--- src/rtl/acc_dump_pkg.sv ---
`default_nettype none
// ============================================================================
//  Module      : acc_dump_pkg
//  Description : Shared types and constants for the accumulator dump path.
//                Holds the frame FSM state encoding, the default frame header
//                byte and the width of the in-frame byte index.
//  Revision    : 1.0 - initial release
// ============================================================================
package acc_dump_pkg;

    // Frame sequencer states
    typedef enum logic [1:0] {
        IDLE = 2'd0,
        SEND = 2'd1,
        WAIT = 2'd2,
        DONE = 2'd3
    } state_t;

    // First byte of every frame unless overridden by the top-level parameter
    localparam logic [7:0] HEADER_DEFAULT = 8'hA5;

    // Byte index width; frames of up to 256 bytes are addressable
    localparam int IDX_W = 8;

endpackage : acc_dump_pkg
`default_nettype wire

--- src/rtl/acc_wr_counter.sv ---
`default_nettype none
// ============================================================================
//  Module      : acc_wr_counter
//  Description : Saturating event counter for accumulator write strobes.
//                Increments once per clock while inc is high, sticks at
//                all-ones and is cleared only by reset.
//  Ports       : clk   - system clock
//                reset - synchronous active-high reset
//                inc   - count enable (one event per cycle)
//                count - current count value
//  Revision    : 1.0 - initial release
// ============================================================================
module acc_wr_counter #(
    parameter int CNT_W = 16
) (
    input  logic             clk,
    input  logic             reset,
    input  logic             inc,
    output logic [CNT_W-1:0] count
);

    logic [CNT_W-1:0] r_count;

    always_ff @(posedge clk) begin
        if (reset) begin
            r_count <= '0;
        end else if (inc && (r_count != {CNT_W{1'b1}})) begin
            r_count <= r_count + {{(CNT_W-1){1'b0}}, 1'b1};
        end
    end

    assign count = r_count;

endmodule : acc_wr_counter
`default_nettype wire

--- src/rtl/acc_dump_tx.sv ---
`default_nettype none
// ============================================================================
//  Module      : acc_dump_tx
//  Description : Debug reader for the accumulator. Counts WrAcc strobes,
//                snapshots ACC and the count on a rising edge of halt and
//                streams them to a UART transmitter as one byte frame:
//                HEADER, ACC bytes (MSB first), count bytes (MSB first)
//                and, when ACC_DUMP_CHECKSUM_EN is defined, a trailing
//                mod-256 sum of all preceding frame bytes.
//  Config      : ACC_DUMP_CHECKSUM_EN - append checksum byte to each frame
//  Ports       : clk        - system clock (posedge)
//                reset      - synchronous active-high reset
//                acc_value  - accumulator output bus (DB bits)
//                wr_acc     - accumulator write strobe (snooped)
//                halt       - CPU halt level; rising edge starts a frame
//                tx_done    - UART byte-complete pulse
//                tx_start   - one-cycle request to send tx_data
//                tx_data    - byte being sent, stable until tx_done
//                busy       - frame in progress (through frame_done)
//                frame_done - one-cycle pulse after the last byte
//  Revision    : 1.0 - initial release
// ============================================================================
module acc_dump_tx
    import acc_dump_pkg::*;
#(
    parameter int         DB     = 16,
    parameter int         CNT_W  = 16,   // must be a multiple of 8
    parameter logic [7:0] HEADER = HEADER_DEFAULT
) (
    input  logic          clk,
    input  logic          reset,
    input  logic [DB-1:0] acc_value,
    input  logic          wr_acc,
    input  logic          halt,
    input  logic          tx_done,
    output logic          tx_start,
    output logic [7:0]    tx_data,
    output logic          busy,
    output logic          frame_done
);

    localparam int NB     = (DB + 7) / 8;
    localparam int NC     = CNT_W / 8;
    localparam int ACC_W  = 8 * NB;
    localparam int NDATA  = 1 + NB + NC;     // header + ACC + count bytes
`ifdef ACC_DUMP_CHECKSUM_EN
    localparam int NBYTES = NDATA + 1;
`else
    localparam int NBYTES = NDATA;
`endif
    localparam logic [IDX_W-1:0] LAST = IDX_W'(NBYTES - 1);

    state_t              r_state;
    state_t              w_state_nxt;
    logic                r_halt_q;
    logic                w_trig;
    logic [ACC_W-1:0]    r_acc_snap;
    logic [CNT_W-1:0]    r_cnt_snap;
    logic [CNT_W-1:0]    w_count;
    logic [IDX_W-1:0]    r_idx;
    logic [IDX_W-1:0]    w_idx_nxt;
    logic                w_snap_en;
    logic [8*NDATA-1:0]  w_frame;
    logic [7:0]          w_tx_byte;

    // ------------------------------------------------------------------
    // WrAcc event counter; keeps running while a frame is in flight
    // ------------------------------------------------------------------
    acc_wr_counter #(
        .CNT_W (CNT_W)
    ) u_counter (
        .clk   (clk),
        .reset (reset),
        .inc   (wr_acc),
        .count (w_count)
    );

    assign w_trig = halt & ~r_halt_q;

    // Frame image, byte 0 in the top lane
    assign w_frame = {HEADER, r_acc_snap, r_cnt_snap};

`ifdef ACC_DUMP_CHECKSUM_EN
    logic [7:0] w_sum;

    always_comb begin
        w_sum = 8'h00;
        for (int i = 0; i < NDATA; i++) begin
            w_sum = w_sum + w_frame[8*i +: 8];
        end
    end
`endif

    // Byte select by frame index
    always_comb begin
        w_tx_byte = 8'h00;
        for (int i = 0; i < NDATA; i++) begin
            if (r_idx == IDX_W'(i)) begin
                w_tx_byte = w_frame[8*(NDATA-i)-1 -: 8];
            end
        end
`ifdef ACC_DUMP_CHECKSUM_EN
        if (r_idx == IDX_W'(NDATA)) begin
            w_tx_byte = w_sum;
        end
`endif
    end

    // ------------------------------------------------------------------
    // Frame sequencer: next state and outputs
    // ------------------------------------------------------------------
    always_comb begin
        w_state_nxt = r_state;
        w_idx_nxt   = r_idx;
        w_snap_en   = 1'b0;
        tx_start    = 1'b0;
        tx_data     = 8'h00;
        busy        = 1'b1;
        frame_done  = 1'b0;

        case (r_state)
            IDLE: begin
                busy = 1'b0;
                if (w_trig) begin
                    w_snap_en   = 1'b1;
                    w_idx_nxt   = '0;
                    w_state_nxt = SEND;
                end
            end
            SEND: begin
                tx_start    = 1'b1;
                tx_data     = w_tx_byte;
                w_state_nxt = WAIT;
            end
            WAIT: begin
                tx_data = w_tx_byte;
                if (tx_done) begin
                    if (r_idx == LAST) begin
                        w_state_nxt = DONE;
                    end else begin
                        w_idx_nxt   = r_idx + IDX_W'(1);
                        w_state_nxt = SEND;
                    end
                end
            end
            DONE: begin
                frame_done  = 1'b1;
                w_state_nxt = IDLE;
            end
            default: begin
                w_state_nxt = IDLE;
            end
        endcase
    end

    // ------------------------------------------------------------------
    // State, edge detect and snapshot registers. The snapshot takes the
    // counter value before this cycle's increment, so a strobe coincident
    // with the trigger lands in the next frame.
    // ------------------------------------------------------------------
    always_ff @(posedge clk) begin
        if (reset) begin
            r_state    <= IDLE;
            r_halt_q   <= 1'b0;
            r_idx      <= '0;
            r_acc_snap <= '0;
            r_cnt_snap <= '0;
        end else begin
            r_state  <= w_state_nxt;
            r_halt_q <= halt;
            r_idx    <= w_idx_nxt;
            if (w_snap_en) begin
                r_acc_snap <= ACC_W'(acc_value);
                r_cnt_snap <= w_count;
            end
        end
    end

endmodule : acc_dump_tx
`default_nettype wire

--- config.mk ---
export PLATFORM = asap7
export DESIGN_NAME = acc_dump_tx
export DESIGN_NICKNAME = d
export VERILOG_FILES = /design/src/rtl/acc_dump_pkg.sv /design/src/rtl/acc_wr_counter.sv /design/src/rtl/acc_dump_tx.sv
export SDC_FILE = /design/constraint.sdc
export NUM_CORES = 1
export LEC_CHECK = 0
export ABC_AREA = 1
export BUFFER_PORTS_ARGS = -buffer_cell BUFx2_ASAP7_75t_R
export CAP_MARGIN = 25
export CORE_AREA = 2 2 12.7 12.9
export CORNER = BC
export CTS_BUF_LIST = BUFx4_ASAP7_75t_R BUFx8_ASAP7_75t_R BUFx16f_ASAP7_75t_R
export CTS_CLUSTER_DIAMETER = 25
export CTS_CLUSTER_SIZE = 25
export DETAILED_ROUTE_END_ITERATION = 8
export DIE_AREA = 0 0 14.7 14.9
export PLACE_DENSITY = 0.59
export SETUP_SLACK_MARGIN = 10.0
export SLEW_MARGIN = 20
export SYNTH_ARGS = -nofsm -noshare
export SYNTH_HDL_FRONTEND = slang
export SYNTH_SLANG_ARGS = --single-unit
--- constraint.sdc ---
# times in ps, capacitances in fF
create_clock -name clk -period 300 [get_ports clk]
set_input_delay 30 -clock clk [delete_from_list [all_inputs] [get_ports clk]]
set_output_delay 30 -clock clk [all_outputs]
set_load 5 [all_outputs]
* After elaboration in Yosys (flattened, before gate mapping)
Index checks and enable logic that the tools add are counted.
** Storage, ports and cells
- Register bits after elaboration :: 59
- Input port bits :: 21
- Output and inout port bits :: 11
- Logic and storage cells :: 47
** Operators by class
- Add/subtract/negate cells :: 2
- Equal/unequal tests :: 11
- Mux-type cells :: 19
- Bitwise operators :: 2
- Reduce and logical (&&, ||, !) cells :: 7
** Operators by type and width (number)
- 2-to-1 mux 8 bit :: 9
- adder 16 x 1 -> 16 bit (second input constant) :: 1
- equality test 8 x 2 -> 1 bit (second input constant) :: 2
- inequality test 16 bit (second input constant) :: 1
- one-hot mux 8 bit (2 select lines) :: 1
- adder 8 x 1 -> 8 bit (second input constant) :: 1
- equality test 8 x 1 -> 1 bit (second input constant) :: 1
- equality test 8 x 3 -> 1 bit (second input constant) :: 1
- logical NOT 8 bit :: 1
- one-hot mux 2 bit (4 select lines) :: 1
- 2-to-1 mux 2 bit :: 3
- inequality test 2 bit (second input constant) :: 3
- 2-to-1 mux 1 bit :: 5
- equality test 2 bit (second input constant) :: 2
- AND reduction 4 bit :: 1
- equality test 2 x 1 -> 1 bit (second input constant) :: 1
- logical NOT 2 bit :: 1
- AND reduction 2 bit :: 1
- nonzero test 2 bit :: 1
- OR reduction 2 bit :: 1
- bitwise AND 1 bit :: 1
- logical AND 1 bit :: 1
- inverter 1 bit :: 1

* Depth between registers and ports, before layout
Gate-level depths: netlist of the first run.
- Depth in word-level cells :: 7
- Gate-level depth with buffers :: 9
- Mapped depth without buffers :: 9

* Modules after synthesis
From an unflattened synthesis of the first run, not the netlist that was laid out.
** Unflattened totals
- Cell total of the unflattened synthesis :: 381
- Area, all modules :: 47.808 um^2
** By module, submodules not included
- acc_dump_tx :: instances 1, cells each 241, area an instance 31.755 um^2
- acc_wr_counter :: instances 1, cells each 140, area an instance 16.053 um^2

* Least setup slack after synthesis of the first run
No wires, ideal clock.
- Path kind :: reg-to-output
- From :: register r_idx[5]
- To :: output port tx_data[2]
- Arrival :: 172.7 ps
- Setup slack :: 97.3 ps
- Cell stages (with the launch flop) :: 7
- Buffers on the path :: 1
- Cells stage by stage :: DFFHQNx1 -> AND4x2 -> AND2x2 -> BUFx2 -> NAND2x1 -> OA21x2 -> AOI21x1
** On the way
- Word-level cells in the longest chain between the ends :: 7
- Elaborated cells between the ends (all ways) :: 11
- Those cells by class :: 4 x eq/ne; 6 x mux; 1 x reduce/logical
** Ends and longest elaborated chain
- from (decl) :: line acc_dump_tx.sv:60 : logic [IDX_W-1:0] r_idx;
- from (signal assigned) :: line acc_dump_tx.sv:171 : r_idx <= w_idx_nxt;
- logical NOT 8 bit :: line acc_dump_tx.sv:98 : if (r_idx == IDX_W'(i)) begin
- 2-to-1 mux 8 bit (4 in a row) :: line acc_dump_tx.sv:98
- 2-to-1 mux 8 bit (*) :: line acc_dump_tx.sv:98
- 2-to-1 mux 8 bit (*) :: line acc_dump_tx.sv:121 : case (r_state)
- to (decl) :: line acc_dump_tx.sv:37 : output logic [7:0] tx_data,
Mark *: on every way between the ends. The rest lies on a longest branch, timed or not.

* Worst setup path in the final report of the first run
- From :: register r_idx[5]
- To :: output port tx_data[6]
** On the way
- Word-level cells in the longest chain between the ends :: 6
- Elaborated cells between the ends (all ways) :: 9
- Those cells by class :: 4 x eq/ne; 5 x mux
** Ends and longest elaborated chain (line)
- equality test 8 x 1 -> 1 bit :: acc_dump_tx.sv:98
- 2-to-1 mux 8 bit (3 in a row) :: acc_dump_tx.sv:98
- 2-to-1 mux 8 bit (*) :: acc_dump_tx.sv:98
- 2-to-1 mux 8 bit (*) :: acc_dump_tx.sv:121
Marked as above.

==> out/results.ini, run 1 <==
[outcome]
status = completed

[setup_path]
end_kind = output port
crit_path_max_fanout = 6
critPathKind = register to output port
crit_path_top_delay_cell = DFFHQNx1
critical_path_required_ps = 270
worst_ep_arrival_time_ps = 236
worstReg2RegEnd = r_idx[5]$_SDFFE_PP0P_
crit_end = tx_data[6]
start_kind = register
cpMostUsedCell = AOI21x1
r2r_start = r_state[1]$_SDFFE_PP0P_
worstPathCellList = AND4x2, AND3x1, NAND2x1, INVx1, AOI21x1, AOI21x1, BUFx2
reg2reg_depth = 7
slowest_delay_ps = 52
reg2reg_slack_ps = 79
crit_start = r_idx[5]$_SDFFE_PP0P_

[clock_network]
ctsHtreeMaxLevel = 3
ctsLongestPathBuffers = 2
cts_tree = built
postCtsResizedCells = 0
clock_sinks = 59
cts_made_buffers = 9
clock-root-buffer = BUFx4
clk_latency_ps = 46
clkSlewWorstSetupHoldPaths_ps = 15

[finish]
drive_gt1_share_pct = 30.4
fin_nets = 409
fill_cells = 576
instances_no_fill = 470
seqCellArea_um2 = 17.2
antennaDiodeCount = 0
multi_input_area_um2 = 24.3
design_area_um2 = 50.3
syn2layout_area_growth_pct = 12.9

[sta]
fin_crit_ps = 266
period_share_pct = 88.8
fin_skew_ps = 2.39
hold_viol_final = 0
max_freq_mhz = 3760
setup_tns_ps = 0
worst_pin_slew_ps = 139
setup-violations-final = 0
rsz0062_at_grt = no
slew_headroom_pct = 56.5
drv_slew = 0

[place]
post_dp_cell_area_um2 = 48.4
dp.cells = 450
dp_hpwl_um = 628
gp_congestion = 0.533
portBuffers = 31

[grt]
grt_pass1_wl_um = 1390
grt_max_degree = 30
grt.total_usage_pct = 4.89
grt_pass1_vias = 2786
grt_overflow = 0

[route]
first_iter_violations = 78
wl_per_cell_um = 1.81
via_per_inst = 6.23
first_pass_iters = 3
wl_um = 851
postRouteAntennaNets = 0
vias = 2926
route.detailed.drc = 0

[floorplan]
fp.dieH_um = 14.9
pin_count = 32
die_w_um = 14.7
placement_rows = 39
core_um2 = 112
fp.dieArea_um2 = 219
start_util_pct = 39.8

[yosys]
synth_top_area_cell = DFFHQNx1
yosysSeqAreaShare_pct = 38.6
yosysMostFrequentCell = DFFHQNx1
ys.warnings.count = 1
synth.avg_cell_area_um2 = 0.127
synth.area.top_cells = DFFHQNx1 (39%), AOI21x1 (10%), NAND2x1 (9.0%)
syn_nets = 372
yosys_most_used_dff = DFFHQNx1
synthCells = 351
synth-seq-cells = 59
ys_top_cells_by_count = DFFHQNx1 (59), NAND2x1 (46), INVx1 (42), AOI21x1 (40), NOR2x1 (32)
async_flop_share_pct = 0
netlist.area_leader.share_pct = 38.6
netlist_area_um2 = 44.5
synth_cell_types = 27

[pwr]
p_per_area_mw_per_mm2 = 13200
ir_drop_v = 0.00626
netSwitchingPower_mw = 0.188
clkPwrFrac_pct = 31.9
internal_power_mw = 0.475
sw_frac_of_total_pct = 28.4
leakage_nw = 28.9
power_frac_seq_pct = 50.5
pwr-share-comb_pct = 17.6

[run]
drv_cap = 0

[min_path]
hold_class = primary input to register
worstHoldStart = acc_value[9]

-- per-layer routing --
metal | GRT usage, % | wire length, µm
M7 | 0 | 0
M6 | 0 | 0
M5 | 1.32 | 17
M4 | 2.53 | 64
M3 | 8.48 | 370
M2 | 11.8 | 398
-- flip-flops by register name (all words and copies together), names as in the netlist --
signal / count
r_acc_snap: 16
r_cnt_snap: 16
u_counter.count: 16
r_idx: 8
r_state: 2
r_halt_q: 1
-- stage by stage --
step / util, % / total power [mW] / hold WS (ps) / setup WS [ps]
6_report: 44.9 / 0.663 / 4.28 / 33.7
5_1_grt: 44.9 / 0.684 / 0.542 / 21.8
4_1_cts: 44.9 / 0.668 / 2.49 / 31.4
3_5_place_dp: 43.3 / 0.461 / 35.9 / 83.0
3_3_place_gp: 43.3 / 0.460 / 35.6 / 84.8
2_1_floorplan: - / 0.440 / 32.2 / 97.3
-- worst min-delay path by stage --
stage                                  end  slack, ps  cells after the start
6_report        r_acc_snap[9]$_SDFFE_PP0P_          4                      2
4_1_cts        r_acc_snap[15]$_SDFFE_PP0P_          2                      2
2_1_floorplan          r_halt_q$_SDFF_PP0_         32                      1
3_5_place_dp   r_cnt_snap[12]$_SDFFE_PP0P_         36                      1
3_3_place_gp    r_cnt_snap[0]$_SDFFE_PP0P_         36                      1
5_1_grt        r_acc_snap[15]$_SDFFE_PP0P_        0.5                      2
-- power groups by stage --
stage,sequential (mW),clock (mW),combinational [mW]
after global placement,0.344,0,0.116
after global routing,0.335,0.226,0.124
after floorplan,0.342,0,0.0980
final,0.335,0.212,0.117
after detailed placement,0.344,0,0.116
after CTS,0.335,0.216,0.118
-- final cells by class --
| cell class | count | share of cell area [%] |
|---|---|---|
| multi-input combinational | 234 | 48.4 |
| sequential | 59 | 34.2 |
| timing repair buffer | 40 | 6.03 |
| tap | 78 | 4.52 |
| inverter | 44 | 3.91 |
| clock buffer | 12 | 2.58 |
| clock inverter | 3 | 0.348 |
-- layout by cell type (no fill, tap or decap), drive strengths merged --
| master | netlist | layout |
|---|---|---|
| NAND2 | 48 | 48 |
| AND2 | 7 | 7 |
| OA21 | 28 | 28 |
| NOR2 | 36 | 36 |
| AND4 | 7 | 7 |
| OAI21 | 8 | 8 |
| AOI21 | 40 | 40 |
| AO21 | 20 | 20 |
| OR4 | 4 | 4 |
| DFFHQN | 59 | 59 |
| INV | 44 | 47 |
| NOR3 | 1 | 1 |
| BUF | 14 | 52 |
| OA211 | 12 | 12 |
| OA22 | 2 | 2 |
| XOR2 | 3 | 3 |
| AND3 | 6 | 6 |
| NAND3 | 4 | 4 |
| OAI22 | 6 | 6 |
| OR2 | 2 | 2 |
-- logic make-up after synthesis --
kind of cell,share of synthesized area [%]
compound gates,28.7
buf+inv,6.74
xor+xnor,1.08
flops,38.6
simple gates,24.9
-- worst max-delay path: cells and delay by family (launching register included) --
kind	cells	cell delay, ps
flip-flops	1	52
buffers and inverters	2	43
AO/OA/AOI/OAI	2	19
AND/OR/NAND/NOR	3	75
-- repair_timing --
item                                   CTS  global route
hold buffers                             5             0
setup buffers                            0             0
endpoints found under the hold margin    5             0
Power figures use the tool's default switching activity.
==> run 2: changes to the inputs <==
CORE_AREA = 2 2 13.1 13.3   (was 2 2 12.7 12.9)
DIE_AREA = 0 0 15.1 15.3   (was 0 0 14.7 14.9)
PLACE_DENSITY = 0.58   (was 0.59)
SYNTH_HIERARCHICAL = 1   (was default)
SYNTH_MINIMUM_KEEP_SIZE = 0   (was default)
==> out/results.ini, run 2 <==
[route]
m3_length_um = 391
postRouteAntennaNets = 0
dr_wl_m4_um = 46
route.detailed.drc = 0
first_iter_violations = 65
first_pass_iters = 2
wl_per_cell_um = 1.74
wl_m2_um = 403
vias = 3057
via_per_inst = 6.08
wl_um = 877

[yosys]
synth.avg_cell_area_um2 = 0.125
async_flop_share_pct = 0
netlist_area_um2 = 47.8
synth.area.top_cells = DFFHQNx1 (36%), NAND2x1 (13%), NOR2x1 (12%)
synthCells = 381
ys_top_cells_by_count = NAND2x1 (70), NOR2x1 (63), DFFHQNx1 (59), INVx1 (34), OA211x2 (32)
synth_top_area_cell = DFFHQNx1
yosysSeqAreaShare_pct = 36.0
netlist.area_leader.share_pct = 36.0
ys.warnings.count = 33
syn_nets = 402
yosys_most_used_dff = DFFHQNx1
synth_cell_types = 24
synth-seq-cells = 59
yosysMostFrequentCell = NAND2x1

[pwr]
p_per_area_mw_per_mm2 = 12900
ir_drop_v = 0.00601
leakage_nw = 31.5

[floorplan]
fp.dieArea_um2 = 231
die_w_um = 15.1
pin_count = 32
fp.dieH_um = 15.3
core_um2 = 122
placement_rows = 41
start_util_pct = 39.2

[clock_network]
cts_made_buffers = 9
cts_tree = built
ctsLongestPathBuffers = 2
clock-root-buffer = BUFx4
clock_sinks = 59
clkSlewWorstSetupHoldPaths_ps = 15
cts_setup_buffers = 0
ctsHtreeMaxLevel = 3
clk_latency_ps = 46

[finish]
antennaDiodeCount = 0
layout_commonest_cell = NAND2x1
drive_gt1_share_pct = 32.5
fin_nets = 437
syn2layout_area_growth_pct = 13.0
fill_cells = 639
final_cell_mix = NAND2x1 (67), NOR2x1 (63), DFFHQNx1 (57)
multi_input_area_um2 = 28.1
design_area_um2 = 54.0
final_core_util_pct = 44.3
seqCellArea_um2 = 17.2

[place]
post_dp_cell_area_um2 = 51.7
dp_hpwl_um = 676
portBuffers = 31
dp_slack_ps = 63.4
gp_congestion = 0.509

[setup_path]
crit_path_max_fanout = 8
critPathKind = register to output port
cpMostUsedCell = NOR2x1
start_kind = register
crit_path_top_delay_cell = DFFHQNx2
end_kind = output port
reg2reg_depth = 7
reg2reg_slack_ps = 98
slowest_delay_ps = 52
worstReg2RegEnd = r_idx[6]$_SDFFE_PP0P_
worst_ep_arrival_time_ps = 246
r2r_start = r_idx[0]$_SDFFE_PP0P_
critical_path_required_ps = 270
worstPathCellList = NAND2x1, NOR2x1, AND2x2, NAND3x2, NOR2x1, NOR2x1, AOI21x1, BUFx2

[sta]
slew_headroom_pct = 70.6
hold_viol_final = 0
setup-violations-final = 0
fin_skew_ps = 2.69
rsz0062_at_grt = yes
fin_crit_ps = 276
setup_ws_ps = 24.3
setup_tns_ps = 0
period_share_pct = 91.9
drv_slew = 0
worst_pin_slew_ps = 94.1
max_freq_mhz = 3630

[grt]
grt_pass1_vias = 2907
grt_overflow = 0
grt_max_degree = 66
grt.total_usage_pct = 4.84
grt_pass1_wl_um = 1410

[min_path]
worstHoldStart = acc_value[0]
hold_class = primary input to register
min_to = r_acc_snap[0]$_SDFFE_PP0P_
hold_depth = 2

[outcome]
status = completed

[run]
drv_cap = 0

==> run 2: cell count changes in the layout (fill, tap and decap cells not counted), sizes merged, moves of 3 or more <==
cell and change:
NOR2 +36, NAND2 +27, OA21 -26, OA211 +20
AOI21 -16, AND2 +11, AO21 -8, INV -8
AND4 -7, OAI22 -6, OR4 -4, AOI211 +3
OAI21 +3
==> run 2: worst max-delay path: cells and delay by family, from the launching register on <==
family	cells	cell delay (ps)
DFF	1	52
and+or+nand+nor	6	113
AOI/OAI and AO/OA	1	9
buffers and inverters	1	22
==> run 2: area by class of cell <==
class	instances	area share (%)
multi-input combinational	271	51.9
sequential	59	31.9
timing repair buffer	37	5.18
tap	82	4.43
clock buffer	15	3.24
inverter	38	3.21
clock inverter	1	0.135
==> run 2: routing by layer <==
| metal | global-route usage (%) | vias to the layer above | share of wire (%) |
|---|---|---|---|
| M7 | 0 | - | 0 |
| M6 | 0 | 0 | 0 |
| M5 | 2.34 | 0 | 4.0 |
| M4 | 1.34 | 31 | 5.2 |
| M3 | 8.61 | 92 | 45 |
| M2 | 11.5 | 1628 | 46 |
| M1 | - | 1306 | - |
==> run 2: worst max-delay path by stage <==
stage                           from          to  slack, ps  cells after the start
2_1_floorplan  r_idx[4]$_SDFFE_PP0P_  tx_data[1]         88                      7
3_3_place_gp   r_idx[4]$_SDFFE_PP0P_  tx_data[3]         66                      8
3_5_place_dp   r_idx[4]$_SDFFE_PP0P_  tx_data[6]         63                      8
4_1_cts        r_idx[4]$_SDFFE_PP0P_  tx_data[6]         11                      8
5_1_grt        r_idx[4]$_SDFFE_PP0P_  tx_data[6]         10                      8
6_report       r_idx[4]$_SDFFE_PP0P_  tx_data[6]         24                      8
==> run 2: cells by family after synthesis <==
family | synth area share (%)
AOI/OAI and AO/OA | 21.3
xor gates and xnor gates | 1.01
buffers and inverters | 5.98
DFF | 36.0
and+or+nand+nor | 35.7
==> run 2: power breakdown <==
group / internal (mW) / total [mW] / switching (mW)
Combinational: 0.0484 / 0.111 / 0.0621
Clock: 0.141 / 0.249 / 0.108
Sequential: 0.319 / 0.336 / 0.0167
Total: 0.508 / 0.695 / 0.187
==> run 2: what timing repair did <==
item                                   in CTS  in global routing
resized for setup                           0                  5
endpoints found under the hold margin       1                  2
setup endpoints to repair                   0                  8
hold buffers                                1                  2
==> run 2: metrics by stage <==
step	hold slack, ps	power (mW)	instances
final	3.09	0.695	503
after global routing	0.183	0.717	503
after CTS	1.19	0.699	501
after detailed placement	43.4	0.454	484
after global placement	42.9	0.454	484
after floorplan	25.3	0.437	381
